==> config.mk <==
export PLATFORM = ihp-sg13g2
export DESIGN_NAME = day_select_ctrl
export DESIGN_NICKNAME = d
export VERILOG_FILES = /design/src/rtl/day_pkg.sv /design/src/rtl/day_glyph_rom.sv /design/src/rtl/day_select_ctrl.sv
export SDC_FILE = /design/constraint.sdc
export NUM_CORES = 1
export LEC_CHECK = 0
export ABC_AREA = 1
export BUFFER_PORTS_ARGS = -buffer_cell sg13g2_buf_4
export CAP_MARGIN = 40
export CORE_AREA = 18 18 130 133
export CTS_CLUSTER_SIZE = 7
export DETAILED_ROUTE_END_ITERATION = 8
export DIE_AREA = 0 0 148 151
export SLEW_MARGIN = 40
export SYNTH_ARGS = -nofsm -noshare
export SYNTH_HDL_FRONTEND = slang
export SYNTH_SLANG_ARGS = --single-unit
==> constraint.sdc <==
create_clock -name clk -period 3.05 [get_ports clk]
set_input_delay 0.1525 -clock clk [delete_from_list [all_inputs] [get_ports clk]]
set_output_delay 0.1525 -clock clk [all_outputs]
set_load 0.005 [all_outputs]
==> src/rtl/day_pkg.sv <==
// Shared types, day codes and glyph table for the day-of-week select/display path.
package day_pkg;

  typedef logic [2:0] day_t;

  localparam day_t MON = 3'd0;
  localparam day_t TUE = 3'd1;
  localparam day_t WED = 3'd2;
  localparam day_t THU = 3'd3;
  localparam day_t FRI = 3'd4;
  localparam day_t SAT = 3'd5;
  localparam day_t SUN = 3'd6;

  // Segments {A,B,C,D,E,F,G}, bit 6 = A; code 7 is unreachable and stays dark.
  localparam logic [6:0] GLYPH [0:7] = '{
    7'b0011101, 7'b0111110, 7'b1001111, 7'b0110111,
    7'b0000110, 7'b1110000, 7'b1110110, 7'b0000000
  };

  typedef enum logic {ST_RUN, ST_SET} state_t;

  function automatic day_t day_inc(input day_t d);
    return (d == SUN) ? MON : day_t'(d + 3'd1);
  endfunction

  function automatic day_t day_dec(input day_t d);
    return (d == MON) ? SUN : day_t'(d - 3'd1);
  endfunction

endpackage

==> src/rtl/day_glyph_rom.sv <==
// Pure lookup from day code and blink phase to a polarity-adjusted 7-segment glyph.
module day_glyph_rom
  import day_pkg::*;
#(
  parameter bit ACTIVE_LOW = 1'b0
) (
  input  day_t       code,
  input  logic       blink_on,
  output logic [6:0] glyph
);

  logic [6:0] raw;

  always_comb begin
    raw   = blink_on ? GLYPH[code] : 7'b0000000;
    glyph = ACTIVE_LOW ? ~raw : raw;
  end

endmodule

==> src/rtl/day_select_ctrl.sv <==
// Day-of-week register with RUN (tick-advanced) and SET (up/down, blinking) modes,
// driving a registered 7-segment glyph for the third display digit.
module day_select_ctrl
  import day_pkg::*;
#(
  parameter int unsigned START_DAY   = 0,
  parameter int unsigned BLINK_DIV   = 25000000,
  parameter int unsigned SET_TIMEOUT = 0,
  parameter bit          ACTIVE_LOW  = 1'b0
) (
  input  logic       clk,
  input  logic       rst,
  input  logic       day_tick,
  input  logic       mode_btn,
  input  logic       up_btn,
  input  logic       dn_btn,
  output logic [2:0] day,
  output logic       set_active,
  output logic       week_wrap,
  output logic [6:0] seg
);

  localparam int BLINK_W = $clog2(BLINK_DIV);
  localparam int TO_W    = (SET_TIMEOUT > 0) ? $clog2(SET_TIMEOUT + 1) : 1;

  localparam logic [BLINK_W-1:0] BLINK_MAX  = BLINK_W'(BLINK_DIV - 1);
  localparam logic [TO_W-1:0]    TO_MAX     = (SET_TIMEOUT > 0) ? TO_W'(SET_TIMEOUT - 1) : '0;
  localparam day_t               START_CODE = day_t'(START_DAY);

  state_t             state_q,    state_d;
  day_t               day_q,      day_d;
  logic [BLINK_W-1:0] blink_cnt_q, blink_cnt_d;
  logic               blink_on_q, blink_on_d;
  logic [TO_W-1:0]    to_cnt_q,   to_cnt_d;
  logic               wrap_q,     wrap_d;
  logic               set_q;
  logic [6:0]         seg_q;

  day_t       rom_day;
  logic       rom_on;
  logic [6:0] rom_glyph;

  // NOTE: every variable gets a default before any branch, so no path can infer a latch.
  always_comb begin
    state_d     = state_q;
    day_d       = day_q;
    blink_cnt_d = blink_cnt_q;
    blink_on_d  = blink_on_q;
    to_cnt_d    = to_cnt_q;
    wrap_d      = 1'b0;

    unique case (state_q)
      ST_RUN: begin
        blink_cnt_d = '0;
        blink_on_d  = 1'b1;
        to_cnt_d    = '0;
        if (mode_btn) begin
          state_d = ST_SET;
        end else if (day_tick) begin
          day_d  = day_inc(day_q);
          wrap_d = (day_q == SUN);
        end
      end

      ST_SET: begin
        if (mode_btn) begin
          state_d     = ST_RUN;
          blink_cnt_d = '0;
          blink_on_d  = 1'b1;
          to_cnt_d    = '0;
        end else if (up_btn || dn_btn) begin
          // A simultaneous up+down cancels out but still counts as user activity.
          if (up_btn && !dn_btn) day_d = day_inc(day_q);
          if (dn_btn && !up_btn) day_d = day_dec(day_q);
          blink_cnt_d = '0;
          blink_on_d  = 1'b1;
          to_cnt_d    = '0;
        end else begin
          if (blink_cnt_q == BLINK_MAX) begin
            blink_cnt_d = '0;
            blink_on_d  = ~blink_on_q;
          end else begin
            blink_cnt_d = blink_cnt_q + BLINK_W'(1);
          end
          if (SET_TIMEOUT > 0) begin
            if (to_cnt_q == TO_MAX) begin
              state_d     = ST_RUN;
              blink_cnt_d = '0;
              blink_on_d  = 1'b1;
              to_cnt_d    = '0;
            end else begin
              to_cnt_d = to_cnt_q + TO_W'(1);
            end
          end
        end
      end

      default: state_d = ST_RUN;
    endcase

    // The glyph register loads from next-state values so it stays aligned with day.
    rom_day = rst ? START_CODE : day_d;
    rom_on  = rst ? 1'b1 : blink_on_d;
  end

  day_glyph_rom #(
    .ACTIVE_LOW(ACTIVE_LOW)
  ) u_rom (
    .code    (rom_day),
    .blink_on(rom_on),
    .glyph   (rom_glyph)
  );

  // NOTE: sequential state uses non-blocking assignments so all registers update together.
  always_ff @(posedge clk) begin
    if (rst) begin
      state_q     <= ST_RUN;
      day_q       <= START_CODE;
      blink_cnt_q <= '0;
      blink_on_q  <= 1'b1;
      to_cnt_q    <= '0;
      wrap_q      <= 1'b0;
      set_q       <= 1'b0;
      seg_q       <= rom_glyph;
    end else begin
      state_q     <= state_d;
      day_q       <= day_d;
      blink_cnt_q <= blink_cnt_d;
      blink_on_q  <= blink_on_d;
      to_cnt_q    <= to_cnt_d;
      wrap_q      <= wrap_d;
      set_q       <= (state_d == ST_SET);
      seg_q       <= rom_glyph;
    end
  end

  assign day        = day_q;
  assign set_active = set_q;
  assign week_wrap  = wrap_q;
  assign seg        = seg_q;

endmodule

==> impl_metrics.env <==
export IMPL_final_setup_skew_ns=0.00490
export IMPL_timing_critical_path_from="blink_cnt_q[0]"
export IMPL_wl_per_cell_um=17.9
export IMPL_transition_time_of_the_tightest_slew_check_pin_ns=0.314
export IMPL_placement_setup_worst_slack_ns=1.23
export IMPL_synthFlopType="sg13g2_dfrbpq_1"
export IMPL_grt_setup_unrepaired="false"
export IMPL_power_uw=969
export IMPL_place_port_buffers=17
export IMPL_initial_utilization_pct=27.0
export IMPL_area_delta_synth_final_pct=19.5
export IMPL_drt_pass1_iter_count=4
export IMPL_ff2ff_path_depth=8
export IMPL_detailed_place_hpwl_um=4230
export IMPL_holdBufCountCts=0
export IMPL_syn_inst=228
export IMPL_post_synthesis_cell_type_with_the_largest_combined_area="sg13g2_dfrbpq_1"
export IMPL_crit_path_top_delay_cell="sg13g2_nor4_1"
export IMPL_grt_ovfl_total=0
export IMPL_cell_types_occupying_the_most_area_after_synthesis="sg13g2_dfrbpq_1, sg13g2_inv_1, sg13g2_nor2_1"
export IMPL_die_width_um=148
export IMPL_crit_path_to="blink_cnt_q[23]"
export IMPL_worst_setup_path_type="register to register"
export IMPL_cts_sinks=38
export IMPL_report_final_hold_viol_count=0
export IMPL_achievable_frequency_mhz=544
export IMPL_timing_max_cap_violations=0
export IMPL_path_max_fanout=4
export IMPL_worstSetupEndpointType="register"
export IMPL_power_static_leakage_uw=0.540
export IMPL_crit_cells=8
export IMPL_die_area_um2=22300
export IMPL_worstReg2RegEnd="blink_cnt_q[23]"
export IMPL_routed_wl_um=5270
export IMPL_smallest_setup_slack_after_layout_ns=1.21
export IMPL_multi_input_comb_area_um2=1280
export IMPL_clockBufferDepth=2
export IMPL_grt_first_pass_wirelength_um=8750
export IMPL_hp_class="input port to register"
export IMPL_clkTransAtPathRegs_ns=0.04
export IMPL_period_needed_ns=1.84
export IMPL_r2r_start="blink_cnt_q[0]"
export IMPL_cell_types_with_the_highest_counts_after_synthesis="sg13g2_inv_1, sg13g2_dfrbpq_1, sg13g2_nor2_1, sg13g2_nand2_1, sg13g2_nor3_1"
export IMPL_ir_drop_mv=2.10
export IMPL_rrSetupSlack_ns=1.21
export IMPL_timing_setup_tns_ns=0
export IMPL_post_cts_resized=0
export IMPL_dr_total_vias=1542
export IMPL_syn_mean_instance_area_um2=14.9
export IMPL_run_status="finished clean"
export IMPL_rows=30
export IMPL_insertedDiodeCount=0
export IMPL_cpLargestDelayFamily="simple AND/OR/NAND/NOR gates"
export IMPL_fp_coreArea_um2=12600
export IMPL_routabilityCongestion=0.474
export IMPL_seqCellArea_um2=1860
export IMPL_timing_critical_path_slowest_cell_delay_ns=0.32
export IMPL_cell_area_after_technology_mapping_um2=3400
export IMPL_worst_skew_pair_late_latency_ns=0.23
export IMPL_vias_in_the_first_global_route=1523
export IMPL_cts_tree="built"
export IMPL_drt_iter0_drc=90
export IMPL_crit_path_cell_trace="nand3_1, nor3_2, nand4_1, nor3_2, nand4_1, nor4_1, o21ai_1, nor2b_1"
export IMPL_power_per_standard_cell_area_nw_per_um2=238
export IMPL_crit_buf_inv=0
export IMPL_postRouteAntennaNets=0
export IMPL_final_max_slew_viol_count=0
export IMPL_grt_antenna_before_repair=0
export IMPL_die_height_um=151
export IMPL_synth_top_area_share_pct=54.7
export IMPL_track_usage_pct=3.60
export IMPL_pin_count_of_the_biggest_net_entering_global_routing=9
export IMPL_synth_yosys_seq_area_share_pct=54.7
export IMPL_timing_critical_path_from_type="register"
export IMPL_route_detailed_vias_per_inst=5.24
export IMPL_most_common_cell_in_the_synthesized_netlist="sg13g2_inv_1"
export IMPL_synth_cell_type_count=24
export IMPL_final_min_period_over_clock_period_pct=60.3
export IMPL_cts_buffers_inserted=9
export IMPL_final_layout_size_suffix_gt1_share_pct=11.2
export IMPL_filler_cell_count=877
export IMPL_clock_root_buffer="sg13g2_buf_4"
export IMPL_post_route_drc_count=0
export IMPL_synth_seq_cells=38
export IMPL_fanout_violations=0
export IMPL_synth_warnings=1
export IMPL_tap_cells=0
export IMPL_worst_ep_arrival_time_ns=1.95
export IMPL_worst_endpoint_required_ns=3.16
export IMPL_slew_headroom_pct=87.5
export IMPL_num_nets_final=300
export IMPL_h_tree_depth=3
export IMPL_num_io_pins=18
export IMPL_postCtsSetupBuffers=0
export IMPL_final_setup_viol_count=0
how the worst min path moves through the flow:
stage,from,end,slack [ns],depth (start not counted)
finish,rst,set_active,0.08,2
global route,rst,set_active,0.06,2
CTS,rst,set_active,0.07,2
detailed placement,blink_cnt_q[0],blink_cnt_q[0],0.29,1
global placement,blink_cnt_q[0],blink_cnt_q[0],0.27,1
floorplan,rst,set_active,0.21,1
layer usage:
metal | vias to the layer above | track usage (%) | wire (µm)
Metal1 | 867 | - | -
Metal2 | 650 | 9.30 | 2920
Metal3 | 25 | 5.58 | 2240
Metal4 | 0 | 0 | 101
Metal5 | - | 0 | 0
cells by family after synthesis:
group                  share of synthesized area (%)
AND/OR/NAND/NOR                                 27.9
buffers and inverters                           7.36
flip-flops                                      54.7
AO/OA/AOI/OAI                                   8.95
XOR/XNOR                                       0.853
other                                          0.213
state kept, by name, summed over array words and instances (netlist names):
register / count
blink_cnt_q: 25
blink_on_q: 1
day: 3
seg: 7
set_active: 1
week_wrap: 1
layout by cell type, fill, tap and decap left out, types with 3 or more instances in the layout:
cell type / Yosys / layout
sg13g2_a21oi_1: 15 / 15
sg13g2_buf_1: 2 / 3
sg13g2_buf_4: 0 / 26
sg13g2_dfrbpq_1: 38 / 38
sg13g2_inv_1: 42 / 44
sg13g2_nand2_1: 26 / 26
sg13g2_nand3_1: 9 / 9
sg13g2_nand4_1: 6 / 6
sg13g2_nor2_1: 30 / 30
sg13g2_nor2b_1: 6 / 6
sg13g2_nor3_1: 18 / 18
sg13g2_nor3_2: 3 / 3
sg13g2_nor4_1: 5 / 5
sg13g2_o21ai_1: 13 / 13
sg13g2_tiehi: 1 / 38
through the flow:
stage	util (%)	hold WS (ns)	instances	instance area (µm²)
finish	32.2	0.0774	294	4070
global route	32.2	0.0631	294	4070
CTS	32.2	0.0653	294	4070
detailed placement	31.1	0.289	283	3930
global placement	31.1	0.272	283	3930
floorplan	-	0.205	265	3670
report_power, final:
| part | internal, µW | switching (µW) |
|---|---|---|
| Combinational | 27.0 | 32.0 |
| Clock | 110 | 111 |
| Sequential | 683 | 5.52 |
layout make-up:
| cell class | count | area share (%) |
|---|---|---|
| Sequential cell | 38 | 45.8 |
| Clock buffer | 9 | 3.21 |
| Multi-Input combinational cell | 144 | 31.6 |
| Clock inverter | 2 | 0.268 |
| Timing Repair Buffer | 20 | 6.60 |
| Inverter | 43 | 5.80 |
| Tie cell | 38 | 6.78 |
No activity file was read; power rests on OpenSTA's default activity.
